===== config.mk =====
export PLATFORM = asap7
export DESIGN_NAME = cs_accum
export DESIGN_NICKNAME = d
export VERILOG_FILES = /design/src/rtl/cs_accum.sv
export SDC_FILE = /design/constraint.sdc
export NUM_CORES = 1
export LEC_CHECK = 0
export ABC_AREA = 1
export ABC_CLOCK_PERIOD_IN_PS = 270
export BUFFER_PORTS_ARGS = -buffer_cell BUFx2_ASAP7_75t_R
export CELL_PAD_IN_SITES_DETAIL_PLACEMENT = 1
export CELL_PAD_IN_SITES_GLOBAL_PLACEMENT = 1
export CORE_MARGIN = 2.5
export CORE_UTILIZATION = 43
export CORNER = BC
export DETAILED_ROUTE_END_ITERATION = 12
export HOLD_SLACK_MARGIN = 3.0
export PLACE_DENSITY = 0.95
export SYNTH_ARGS = -nofsm -noshare
export SYNTH_HDL_FRONTEND = slang
export SYNTH_SLANG_ARGS = --single-unit
export TNS_END_PERCENT = 1

===== constraint.sdc =====
# times in ps, capacitances in fF
create_clock -name i_clk -period 270 [get_ports i_clk]
set_input_delay 0 -clock i_clk [delete_from_list [all_inputs] [get_ports i_clk]]
set_output_delay 0 -clock i_clk [all_outputs]
set_load 2 [all_outputs]

===== src/rtl/cs_accum.sv =====
// Accumulator that sequences one command at a time through an external 12-bit adder.
// Define ACC_SATURATE_EN to clamp on add overflow or sub underflow instead of wrapping.
module cs_accum (
  input  logic        i_clk,
  input  logic        i_rst_n,
  input  logic        i_valid,
  output logic        o_ready,
  input  logic [1:0]  i_op,
  input  logic [11:0] i_data,
  output logic [11:0] o_add_a,
  output logic [11:0] o_add_b,
  output logic        o_add_cin,
  input  logic [11:0] i_add_sum,
  input  logic        i_add_cout,
  output logic        o_res_valid,
  input  logic        i_res_ready,
  output logic [11:0] o_acc,
  output logic        o_ovf
);

  typedef enum logic [1:0] {StIdle, StExec, StDone} state_e;
  typedef enum logic [1:0] {OpAdd = 2'b00, OpSub = 2'b01, OpLoad = 2'b10, OpClr = 2'b11} op_e;

  state_e      state_q, state_d;
  op_e         op_q;
  logic [11:0] data_q;
  logic [11:0] acc_q, acc_d;
  logic        ovf_q, ovf_d;
  logic        accept;
  logic        range_err;

  assign accept = i_valid && (state_q == StIdle);

  // State register
  always_ff @(posedge i_clk or negedge i_rst_n) begin
    if (!i_rst_n) begin
      state_q <= StIdle;
    end else begin
      state_q <= state_d;
    end
  end

  // Next-state logic
  always_comb begin
    state_d = state_q;
    unique case (state_q)
      StIdle:  if (accept) state_d = StExec;
      StExec:  state_d = StDone;
      StDone:  if (i_res_ready) state_d = StIdle;
      default: state_d = StIdle;
    endcase
  end

  // FSM and adder-interface outputs; adder inputs come only from registers
  always_comb begin
    o_ready     = (state_q == StIdle);
    o_res_valid = (state_q == StDone);
    o_add_a     = '0;
    o_add_b     = '0;
    o_add_cin   = 1'b0;
    if (state_q == StExec) begin
      o_add_a = acc_q;
      unique case (op_q)
        OpAdd:   o_add_b = data_q;
        OpSub: begin
          o_add_b   = ~data_q;
          o_add_cin = 1'b1;
        end
        default: o_add_b = '0;
      endcase
    end
  end

  // Accumulator and sticky flag update, applied only at the end of EXEC
  always_comb begin
    acc_d     = acc_q;
    ovf_d     = ovf_q;
    range_err = 1'b0;
    if (state_q == StExec) begin
      unique case (op_q)
        OpAdd: begin
          range_err = i_add_cout;
          acc_d     = i_add_sum;
`ifdef ACC_SATURATE_EN
          if (range_err) acc_d = 12'hFFF;
`endif
        end
        OpSub: begin
          // a + ~b + 1 carries out exactly when a >= b, so no carry means underflow
          range_err = ~i_add_cout;
          acc_d     = i_add_sum;
`ifdef ACC_SATURATE_EN
          if (range_err) acc_d = 12'h000;
`endif
        end
        OpLoad: acc_d = data_q;
        OpClr: begin
          acc_d = '0;
          ovf_d = 1'b0;
        end
        default: acc_d = acc_q;
      endcase
      if (range_err) ovf_d = 1'b1;
    end
  end

  always_ff @(posedge i_clk or negedge i_rst_n) begin
    if (!i_rst_n) begin
      op_q   <= OpAdd;
      data_q <= '0;
      acc_q  <= '0;
      ovf_q  <= 1'b0;
    end else begin
      if (accept) begin
        op_q   <= op_e'(i_op);
        data_q <= i_data;
      end
      acc_q <= acc_d;
      ovf_q <= ovf_d;
    end
  end

  assign o_acc = acc_q;
  assign o_ovf = ovf_q;

endmodule


After elaboration in Yosys (flattened, before gate mapping) --
Index checks and enable logic that the tools add are counted.
Storage, ports and cells: bits of input ports 31, logic and storage cells 34, register bits 29, output and inout bits 40
Operators by class: muxes and demuxes 13, reduce and logical (&&, ||, !) cells 7, bitwise gates (word level) 2, equal/unequal tests 7
Operator list (count):
- one-hot mux 12 bit (3 select lines) | 1
- two-way mux 12 bit | 2
- one-hot mux 12 bit (2 select lines) | 1
- NOT 12 bit | 1
- == test 2 bit (second input constant) | 3
- one-hot mux 2 bit (3 select lines) | 1
- two-way mux 1 bit | 5
- == test 2 x 1 -> 1 bit (second input constant) | 2
- logical NOT 2 bit | 2
- two-way mux 2 bit | 2
- inequality test 2 x 1 -> 1 bit (second input constant) | 2
- AND reduction 2 bit | 2
- one-hot mux 1 bit (2 select lines) | 1
- nonzero test 2 bit | 1
- OR reduction 2 bit | 1
- logical AND 1 bit | 1
- NOT 1 bit | 1

Logic depth before layout (Yosys ltp) --
Gate-level depths: netlist (run 1).
word-level depth 5, mapped depth 6, gate-level depth less buffers 5

Least setup slack after synthesis (run 1) --
Ideal clock, no wire load.
path kind register to register, from reg state_q[1], to reg acc_q[0] (netlist: o_acc[0]), setup time 15.1 ps, cell stages (with the launch flop) 6, arrival 126.8 ps, data required time 254.9 ps, setup slack 128.1 ps, clock period less this slack 141.9 ps, buffers on the path 1, cell sequence DFFASRHQNx1 -> INVx1 -> NOR2x1 -> BUFx6f -> NOR2x1 -> AOI21x1
On the way: cells in the longest elaborated chain, start to end 1
Ends and longest elaborated chain:
- start: declaration | line 24 | state_e state_q, state_d;
- start signal: assignment | line 37 | state_q <= StIdle;
- start signal: assignment | line 39 | state_q <= state_d;
- == test 2 x 1 -> 1 bit | line 79 | if (state_q == StExec) begin
- end signal: assignment | line 111 | acc_q <= '0;
- end signal: assignment | line 118 | acc_q <= acc_d;
- end: declaration | line 27 | logic [11:0] acc_q, acc_d;
No other way between the ends. A chain may end at the register's enable or synchronous reset.

Worst setup path after layout (run 1) --
from reg state_q[1], to out o_add_a[2]
On the way: cells in the longest elaborated chain, start to end 2
Ends and longest elaborated chain:
- == test 2 x 1 -> 1 bit | line 61 | if (state_q == StExec) begin
- two-way mux 12 bit | line 61
- end: declaration | line 10 | output logic [11:0] o_add_a,
No other way between the ends.

==> impl_metrics.env, run 1 <==
export IMPL_timing_critical_path_slowest_stage_cell="DFFASRHQNx1"
export IMPL_switching_share=0.482
export IMPL_ant_nets=0
export IMPL_syn_avg_cell_area_um2=0.134
export IMPL_power_leakage_nw=19.8
export IMPL_clk_latency_ps=36
export IMPL_netlist_instances=204
export IMPL_drc=0
export IMPL_dr_total_vias=2461
export IMPL_clkPwrFrac=0.083
export IMPL_die_h_um=13.0
export IMPL_total_neg_setup_slack_ps=0
export IMPL_finalNetCount=416
export IMPL_post_route_cells_drive_above_1_share=0.478
export IMPL_grt_max_degree=30
export IMPL_clk_transition_reported_paths_ps=19
export IMPL_gpl_final_weighted_congestion=0.546
export IMPL_cts_setup_buffers=0
export IMPL_final_hold_viol_count=0
export IMPL_powerDensity_nw_per_um2=29300
export IMPL_critical_path_max_stage_delay_ps=59
export IMPL_combinationalPowerShare=0.583
export IMPL_worst_slew_pin_transition_ps=121
export IMPL_clk_path_buf_depth=2
export IMPL_m3_length_um=473
export IMPL_crit_buf_inv=2
export IMPL_crit_fanout=23
export IMPL_path_cells="NAND2x2 -> BUFx3 -> NOR2x1 -> BUFx2"
export IMPL_area_growth_pct=49.1
export IMPL_groute_usage_overall=0.0661
export IMPL_cts_sinks=29
export IMPL_vias_in_the_first_global_route=2509
export IMPL_synth_fa_ha_area_frac=0
export IMPL_irDropWorstVdd_mv=5.45
export IMPL_globalRoute_busiestLayer="M3"
export IMPL_run_status="complete, no violations"
export IMPL_synthSimpleGateAreaFrac=0.216
export IMPL_coreArea_um2=60.0
export IMPL_place_hpwl_um=582
export IMPL_grt_setup_unrepaired="false"
export IMPL_min_path_type="in2reg"
export IMPL_n_antenna_cell=0
export IMPL_io_pins=71
export IMPL_clock_skew_final_ps=2.24
export IMPL_sequentialPowerShare=0.333
export IMPL_placement_setup_worst_slack_ps=87.3
export IMPL_mappedNetlistArea_um2=27.4
export IMPL_routed_wl_um=898
export IMPL_slew_violations=0
export IMPL_worst_endpoint_required_ps=270
export IMPL_cpLargestDelayFamily="simple AND/OR/NAND/NOR gates"
export IMPL_die_area_um2=168
export IMPL_clockRootBuffer="BUFx2"
export IMPL_critical_path_arrival_ps=222
export IMPL_synth_compound_gate_area_share=0.270
export IMPL_route_detailed_vias_per_inst=5.58
export IMPL_clock_fmax_ghz=4.51
export IMPL_cts_htree_levels=2
export IMPL_power_internal_uw=619
export IMPL_grt_overflow_total=0
export IMPL_dominant_combinational_cell_family_by_area_after_synthesis="compound AO/OA/AOI/OAI gates"
export IMPL_drt_pre_antenna_iters=4
export IMPL_groute_layer_m2_usage=0.124
export IMPL_cap_violations=0
export IMPL_placementRows=28
export IMPL_timing_final_ws_setup_ps=48.1
export IMPL_yosysWarnings=1
export IMPL_finish_instance_area_um2=40.8
export IMPL_tritoncts="done"
export IMPL_period_share=0.822
export IMPL_cts_repair_resized=0
export IMPL_timing_max_slew_rel_slack=0.623
export IMPL_post_drt_wl_per_cell_um=2.04
export IMPL_netSwitchingPower_uw=577
export IMPL_netlist_cell_type_count=18
export IMPL_port_buffer_count=70
export IMPL_layout_min_cycle_time_ps=222
export IMPL_timing_critical_path_from_type="register"
export IMPL_floorplan_initialDensity=0.456
export IMPL_seq_area_frac_synth=0.402
export IMPL_finalSetupViolCount=0
export IMPL_drt_m2_wl_um=307
export IMPL_cts_buffers_inserted=5
export IMPL_globalRoutem3Util=0.148
export IMPL_m4_wirelength_um=75
export IMPL_dieWidth_um=13.0
export IMPL_critical_path_endpoint_type="output pin"
export IMPL_drt_first_iter_violations=49
export IMPL_yosys_register_bits=29
export IMPL_grt_pass1_wl_um=1390
export IMPL_dpl_instance_area_um2=33.9
export IMPL_post_synth_xor_area_fraction=0
export IMPL_timing_worst_setup_path_type="reg2out"
export IMPL_groute_layer_m4_usage=0.0231
==> area by class of cell <==
type	count	area, um2
Clock buffer	7	0.612
Fill cell	536	19.2
Inverter	31	1.37
Multi-Input combinational cell	130	13.3
Sequential cell	29	11.0
Tap cell	56	1.63
Tie cell	29	1.27
Timing Repair Buffer	159	11.6
==> final timing paths <==
path                              end  slack [ps]  cells after the start       start
max                        o_add_a[2]          48                      4  state_q[1]
min                             o_ovf           5                      6  i_add_cout
max reg2reg                 data_q[5]          69                      5  state_q[1]
min reg2reg                   op_q[0]          47                      1     op_q[0]
max in group asynchronous  state_q[0]         238                      4     i_rst_n
min in group asynchronous   data_q[2]          10                      4     i_rst_n
==> per-stage QoR <==
step           cells  power (mW)  hold slack (ps)   util
6_report         441        1.20             4.54  0.680
5_1_grt          441        1.24             3.98  0.680
4_1_cts          441        1.18             3.48  0.680
3_5_place_dp     348        1.03             14.6  0.565
3_3_place_gp     348        1.01             14.1  0.565
2_1_floorplan    232       0.902            -16.9      -
==> state kept, by name, indices dropped and copies added (netlist names) <==
register and count:
data_q 12, o_acc 12, o_ovf 1, op_q 2
state_q 2
==> cells in the final DEF (no fill, tap or decap), types with 3 or more instances in the layout <==
cell type,count
BUFx2,162
AOI21x1,51
NOR2x1,45
INVx1,30
DFFASRHQNx1,29
TIEHIx1,29
NAND2x1,15
OA21x2,12
NAND2x2,3
BUFx3,3
==> synthesized netlist by cell type <==
cell type     n  share of area
BUFx4f        3          0.013
AOI21x1      51           0.22
NOR2x1       45           0.14
DFFASRHQNx1  29           0.40
BUFx6f        5          0.027
OA21x2       12          0.045
BUFx2         2         0.0053
AND2x4        1         0.0053
INVx2         1         0.0021
INVx1        30          0.048
AND2x2        1         0.0032
NAND2x1      15          0.048
BUFx12f       1         0.0096
NAND2x2       3          0.016
AO21x1        1         0.0032
OAI21x1       1         0.0043
BUFx3         2         0.0064
TIEHIx1       1         0.0016
==> worst register-to-register path, stage delays in order, from the launching register on <==
cell,delay [ps]
DFFASRHQNx1,59
AND2x4,25
NAND2x2,48
NOR2x1,28
BUFx2,20
AOI21x1,9
==> power by group through the flow <==
| stage | logic [mW] | clock network (mW) | registers (mW) |
|---|---|---|---|
| floorplan | 0.524 | 0 | 0.379 |
| global placement | 0.615 | 0 | 0.395 |
| detailed placement | 0.627 | 0 | 0.398 |
| CTS | 0.689 | 0.0994 | 0.393 |
| global route | 0.735 | 0.106 | 0.404 |
| finish | 0.698 | 0.0997 | 0.398 |
==> layer usage <==
layer | vias up | part of all wire
M3 | 158 | 0.53
M2 | 1298 | 0.34
M1 | 963 | -
M5 | 0 | 0.047
M7 | - | 0
M4 | 42 | 0.084
M6 | 0 | 0
==> kinds of logic after synthesis <==
family / Yosys count
AO/OA/AOI/OAI: 65
AND/OR/NAND/NOR: 65
buffers and inverters: 44
flip-flops: 29
other: 1
==> what timing repair did <==
| item | CTS | global route |
|---|---|---|
| hold buffers | 86 | 0 |
| hold endpoints to repair | 57 | 0 |
| endpoints found under the setup margin | 0 | 0 |
Note: power is estimated with default switching activity, not from simulation.
==> run 2, diff against run 1 <==
==> config.mk (replaced) <==
export PLATFORM = asap7
export DESIGN_NAME = cs_accum
export DESIGN_NICKNAME = d
export VERILOG_FILES = /design/src/rtl/cs_accum.sv
export SDC_FILE = /design/constraint.sdc
export NUM_CORES = 1
export LEC_CHECK = 0
export ABC_AREA = 0
export ABC_CLOCK_PERIOD_IN_PS = 180
export BUFFER_PORTS_ARGS = -buffer_cell BUFx2_ASAP7_75t_R
export CELL_PAD_IN_SITES_DETAIL_PLACEMENT = 1
export CELL_PAD_IN_SITES_GLOBAL_PLACEMENT = 1
export CORE_MARGIN = 2.5
export CORE_UTILIZATION = 36
export CORNER = BC
export DETAILED_ROUTE_END_ITERATION = 12
export HOLD_SLACK_MARGIN = 3.0
export PLACE_DENSITY = 0.89
export SYNTH_ARGS = -nofsm -noshare
export SYNTH_HDL_FRONTEND = slang
export SYNTH_SLANG_ARGS = --single-unit
export TNS_END_PERCENT = 1
==> constraint.sdc (replaced) <==
# times in ps, capacitances in fF
create_clock -name i_clk -period 180 [get_ports i_clk]
set_input_delay 0 -clock i_clk [delete_from_list [all_inputs] [get_ports i_clk]]
set_output_delay 0 -clock i_clk [all_outputs]
set_load 2 [all_outputs]
==> impl_metrics.env, run 2 <==
export IMPL_sequentialPowerShare=0.306
export IMPL_dominant_combinational_cell_family_by_area_after_synthesis="simple AND/OR/NAND/NOR gates"
export IMPL_hp_start="i_add_sum[1]"
export IMPL_post_drt_wl_per_cell_um=1.92
export IMPL_post_synth_xor_area_fraction=0.0813
export IMPL_worst_slew_pin_transition_ps=95.0
export IMPL_drc=0
export IMPL_groute_usage_overall=0.0512
export IMPL_routed_wl_um=793
export IMPL_gpl_final_weighted_congestion=0.517
export IMPL_timing_max_slew_rel_slack=0.703
export IMPL_clkPwrFrac=0.076
export IMPL_fillerInstances=556
export IMPL_m4_wirelength_um=94
export IMPL_reg_to_reg_slack_setup_ps=-1
export IMPL_cts_sinks=29
export IMPL_ys_flop_type="DFFASRHQNx1"
export IMPL_synth_common_cells="DFFASRHQNx1 (29), INVx1 (27), AND3x1 (16), NOR2x1 (14), OR3x1 (13)"
export IMPL_yosysWarnings=1
export IMPL_switching_share=0.416
export IMPL_worst_endpoint_required_ps=203
export IMPL_setup_worst_path_start="state_q[0]"
export IMPL_slew_violations=0
export IMPL_grt_pass1_wl_um=1200
export IMPL_die_area_um2=187
export IMPL_port_buffer_count=70
export IMPL_synth_compound_gate_area_share=0.178
export IMPL_finalNetCount=380
export IMPL_seq_area_frac_synth=0.406
export IMPL_netSwitchingPower_uw=757
export IMPL_netlist_cell_type_count=26
export IMPL_power_leakage_nw=20.6
export IMPL_drt_pre_antenna_iters=3
export IMPL_clk_path_buf_depth=2
export IMPL_share_of_the_synthesized_area_in_the_top_cell_type=0.406
export IMPL_powerDensity_nw_per_um2=46300
export IMPL_route_detailed_vias_per_inst=5.45
export IMPL_irDropWorstVdd_mv=8.02
export IMPL_synth_largest_area_cell="DFFASRHQNx1"
export IMPL_period_share=1.01
export IMPL_clockRootBuffer="BUFx2"
export IMPL_area_growth_pct=45.0
export IMPL_tritoncts="done"
export IMPL_min_path_type="in2reg"
export IMPL_vias_in_the_first_global_route=2289
export IMPL_grt_max_degree=30
export IMPL_layout_common_cells="BUFx2 (135), DFFASRHQNx1 (29), TIEHIx1 (29)"
export IMPL_drt_first_iter_violations=61
export IMPL_place_hpwl_um=561
export IMPL_mostFrequentLayoutCell="BUFx2"
export IMPL_dieWidth_um=13.7
export IMPL_whs_ps=4.32
export IMPL_netlist_instances=189
export IMPL_grt_overflow_total=0
export IMPL_synth_fa_ha_area_frac=0
export IMPL_synthSimpleGateAreaFrac=0.203
export IMPL_coreArea_um2=71.9
export IMPL_drt_m2_wl_um=282
export IMPL_failed_checks="setup timing"
export IMPL_placementRows=31
export IMPL_grt_setup_unrepaired="true"
export IMPL_m3_length_um=369
export IMPL_post_route_cells_drive_above_1_share=0.554
export IMPL_power_internal_mw=1.06
export IMPL_finalSetupViolCount=3
export IMPL_final_hold_viol_count=0
export IMPL_die_h_um=13.7
export IMPL_cap_violations=0
export IMPL_total_power_of_the_final_layout_mw=1.82
export IMPL_worstReg2RegStart="state_q[0]"
export IMPL_floorplan_initialDensity=0.377
export IMPL_clk_latency_ps=36
export IMPL_dr_total_vias=2244
export IMPL_timing_final_ws_setup_ps=-1.26
export IMPL_topRoutingLayerUsed="M5"
export IMPL_synthTopCellsByArea="DFFASRHQNx1 (41%), AOI22x1 (6.5%), AND3x1 (5.2%)"
export IMPL_yosys_register_bits=29
export IMPL_cts_buffers_inserted=5
export IMPL_clk_transition_reported_paths_ps=20
export IMPL_clock_skew_final_ps=3.12
export IMPL_cts_htree_levels=2
export IMPL_ant_nets=0
export IMPL_n_antenna_cell=0
export IMPL_critical_path_endpoint_type="register"
export IMPL_yosysMostFrequentCell="DFFASRHQNx1"
export IMPL_combinationalPowerShare=0.619
export IMPL_timing_worst_setup_path_type="reg2reg"
export IMPL_critical_path_arrival_ps=205
export IMPL_syn_avg_cell_area_um2=0.143
export IMPL_mappedNetlistArea_um2=27.1
export IMPL_clock_fmax_ghz=5.52
export IMPL_crit_fanout=29
export IMPL_io_pins=71
export IMPL_synthArstFlopShare=1.00
export IMPL_timing_critical_path_from_type="register"
export IMPL_run_status="complete, but fails checks"
export IMPL_layout_min_cycle_time_ps=181
==> run 2: per-stage QoR <==
stage	util	instances	TNS [ps]	setup slack (ps)	cell area, um2
after global placement	0.467	337	0	27.7	33.5
after global routing	0.546	412	-24.7	-5.42	39.2
after detailed placement	0.467	337	0	25.9	33.5
after CTS	0.544	412	0	0.745	39.1
after floorplan	-	217	0	40.7	28.3
final	0.546	412	-3.02	-1.26	39.2
==> run 2: worst max-delay path, cell delays in order (launching register included) <==
cell         delay, ps
DFFASRHQNx1         53
BUFx3               19
BUFx3               15
AND3x4              36
AO21x2              24
BUFx2               13
==> run 2: cells by family (layout without fill, tap and decap cells) <==
group,after synthesis,in the layout
flip-flops,29,29
AO/OA/AOI/OAI,41,41
buffers and inverters,47,180
AND/OR/NAND/NOR,58,58
XOR/XNOR,13,13
other,1,29
==> run 2: final timing paths <==
check | endpoint | depth (start not counted)
hold reg to reg | o_acc[5] | 1
hold / removal | o_acc[1] | 5
setup / recovery | op_q[0] | 5
max in group asynchronous | data_q[3] | 4
setup reg to reg | op_q[0] | 5
min in group asynchronous | o_acc[11] | 4
==> run 2: repair_timing <==
item                       in CTS  in global routing
setup buffers                   2                  0
gates resized for setup         4                 10
pin swaps                       0                  2
hold endpoints to repair       58                  0
cloned                          1                  0
hold buffers                   64                  0
setup endpoints to repair      13                 19
==> run 2: routing by layer <==
| metal | vias up | track usage |
|---|---|---|
| M7 | - | 0 |
| M6 | 0 | 0 |
| M5 | 0 | 0.0171 |
| M4 | 37 | 0.0291 |
| M3 | 123 | 0.105 |
| M2 | 1182 | 0.0982 |
| M1 | 902 | - |
==> run 2: area by class of cell <==
cell class,instances,area (um2),share of cell area
Timing Repair Buffer,141,10.6,0.270
Inverter,30,1.41,0.0360
Tie cell,29,1.27,0.0323
Timing Repair inverter,1,0.0583,0.00149
Tap cell,62,1.81,0.0461
Clock buffer,8,0.583,0.0149
Multi-Input combinational cell,112,12.5,0.319
Sequential cell,29,11.0,0.280
==> run 2: power by group through the flow <==
stage	Combinational, mW	Clock (mW)	Sequential, mW
after CTS	1.12	0.139	0.555
after floorplan	0.917	0	0.541
after global placement	1.03	0	0.560
final	1.12	0.137	0.556
after detailed placement	1.05	0	0.563
after global routing	1.18	0.146	0.565
==> run 3, diff against run 2 <==
--- a/config.mk
+++ b/config.mk
@@ -10,6 +10,7 @@
 export BUFFER_PORTS_ARGS = -buffer_cell BUFx2_ASAP7_75t_R
 export CELL_PAD_IN_SITES_DETAIL_PLACEMENT = 1
 export CELL_PAD_IN_SITES_GLOBAL_PLACEMENT = 1
+export CORE_ASPECT_RATIO = 1.1
 export CORE_MARGIN = 2.5
 export CORE_UTILIZATION = 36
 export CORNER = BC
==> impl_metrics.env, run 3 (synthesized netlist as in run 2, its figures left out) <==
export IMPL_clock_fmax_ghz=5.59
export IMPL_worst_endpoint_required_ps=204
export IMPL_clk_transition_reported_paths_ps=21
export IMPL_finalSetupViolCount=0
export IMPL_cts_htree_levels=2
export IMPL_slew_violations=0
export IMPL_place_hpwl_um=569
export IMPL_hp_start="i_add_sum[5]"
export IMPL_route_detailed_vias_per_inst=5.45
export IMPL_min_to="o_acc[5]"
export IMPL_timing_worst_setup_path_type="reg2reg"
export IMPL_timing_critical_path_from_type="register"
export IMPL_port_buffer_count=70
export IMPL_drt_first_iter_violations=82
export IMPL_gpl_final_weighted_congestion=0.519
export IMPL_placementRows=32
export IMPL_tritoncts="done"
export IMPL_crit_fanout=29
export IMPL_timing_final_ws_setup_ps=0.966
export IMPL_clk_path_buf_depth=2
export IMPL_clockRootBuffer="BUFx2"
export IMPL_grt_setup_unrepaired="true"
export IMPL_cts_sinks=29
export IMPL_grt_pass1_wl_um=1260
export IMPL_drc=0
export IMPL_post_drt_wl_per_cell_um=1.91
export IMPL_m3_length_um=396
export IMPL_min_path_type="in2reg"
export IMPL_n_antenna_cell=0
export IMPL_floorplan_initialDensity=0.382
export IMPL_period_share=0.995
export IMPL_die_h_um=14.1
export IMPL_fillerInstances=575
export IMPL_total_power_of_the_final_layout_mw=1.98
export IMPL_die_area_um2=187
export IMPL_clk_latency_ps=36
export IMPL_final_hold_viol_count=0
export IMPL_timing_max_slew_rel_slack=0.709
export IMPL_post_route_cells_drive_above_1_share=0.569
export IMPL_path_cells="BUFx3 -> BUFx6f -> AND3x4 -> NOR2x1 -> AO21x2 -> BUFx2"
export IMPL_irDropWorstVdd_mv=10.7
export IMPL_multiInputGateArea_um2=12.5
export IMPL_reg_to_reg_slack_setup_ps=1
export IMPL_seq_area_um2=11.0
export IMPL_dpl_instance_area_um2=34.3
export IMPL_grt_overflow_total=0
export IMPL_r2r_worst_path_cells=6
export IMPL_timing_critical_path_slowest_stage_cell="DFFASRHQNx1"
export IMPL_postLayoutCoreUtil=0.577
export IMPL_finish_instance_area_um2=40.9
export IMPL_layout_min_cycle_time_ps=179
export IMPL_worst_slew_pin_transition_ps=93.0
export IMPL_cap_violations=0
export IMPL_cts_buffers_inserted=5
export IMPL_finalNetCount=392
export IMPL_mostFrequentLayoutCell="BUFx2"
export IMPL_io_pins=71
export IMPL_crit_buf_inv=3
export IMPL_run_status="complete, no violations"
export IMPL_drt_m2_wl_um=283
export IMPL_drt_pre_antenna_iters=3
export IMPL_critical_path_max_stage_delay_ps=53
export IMPL_placement_setup_worst_slack_ps=24.1
export IMPL_holdPathStages=5
export IMPL_powerDensity_nw_per_um2=48400
export IMPL_vias_in_the_first_global_route=2388
export IMPL_clock_skew_final_ps=2.98
export IMPL_area_growth_pct=51.2
export IMPL_groute_usage_overall=0.0524
export IMPL_dr_total_vias=2323
export IMPL_critical_path_arrival_ps=203
export IMPL_dieWidth_um=13.3
export IMPL_critical_path_endpoint_type="register"
export IMPL_worstReg2RegStart="state_q[0]"
export IMPL_timing_rr_end="data_q[11]"
export IMPL_routed_wl_um=812
export IMPL_grt_max_degree=30
export IMPL_ant_nets=0
export IMPL_m4_wirelength_um=92
export IMPL_layout_common_cells="BUFx2 (134), DFFASRHQNx1 (29), TIEHIx1 (29)"
export IMPL_cpLargestDelayFamily="flip-flops"
export IMPL_power_leakage_nw=22.1
export IMPL_coreArea_um2=70.9
run 3: changes by cell type in the layout (fill, tap and decap cells not counted):
cell	before	now
BUFx12	0	1
BUFx3	12	18
BUFx6f	2	6
BUFx2	135	134
BUFx8	0	2
run 3: layer usage:
metal	part of all wire	up-vias	track usage
M7	0	-	0
M6	0	0	0
M5	0.048	0	0.0178
M4	0.11	37	0.0329
M3	0.49	116	0.108
M2	0.35	1247	0.0965
M1	-	923	-
run 3: final cells by class:
cell class / count / area share
flip-flops and latches: 29 / 0.269
inverters: 30 / 0.0346
repair inverters: 1 / 0.00143
well taps: 64 / 0.0456
multi-input cells: 112 / 0.306
tie cells: 29 / 0.0310
clock buffers: 8 / 0.0232
repair buffers: 153 / 0.290
run 3: power by group:
part | internal (mW) | total [mW] | leakage (nW) | switching, mW
Clock | 0.124 | 0.209 | 0.750 | 0.0846
Combinational | 0.648 | 1.22 | 18.0 | 0.570
Sequential | 0.421 | 0.552 | 3.39 | 0.131
run 3: worst min-delay path, stage by stage:
cell	delay [ps]
BUFx2	10
BUFx2	12
INVx1	5
OA211x2	18
AOI22x1	8
run 3: repair_timing:
item	4_1_cts	5_1_grt
gates resized for setup	1	15
endpoints found under the setup margin	13	23
setup buffers	2	0
pin swaps	0	9
hold buffers	70	1
cloned	1	0
endpoints found under the hold margin	58	1
run 3: through the flow:
| stage | hold WS [ps] | setup TNS (ps) | instances |
|---|---|---|---|
| detailed placement | 15.1 | 0 | 344 |
| CTS | 3.12 | 0 | 425 |
| global placement | 14.9 | 0 | 344 |
| global route | 4.41 | -25.9 | 426 |
| floorplan | -16.9 | 0 | 217 |
| finish | 3.79 | 0 | 426 |
run 3: worst max path at each step:
stage | startpoint | end | cells past startpoint
finish | state_q[0] | data_q[11] | 6
global route | state_q[0] | data_q[11] | 6
CTS | state_q[0] | data_q[10] | 6
detailed placement | state_q[0] | o_add_b[1] | 4
global placement | state_q[0] | o_add_b[2] | 4
floorplan | state_q[0] | o_acc[0] | 4
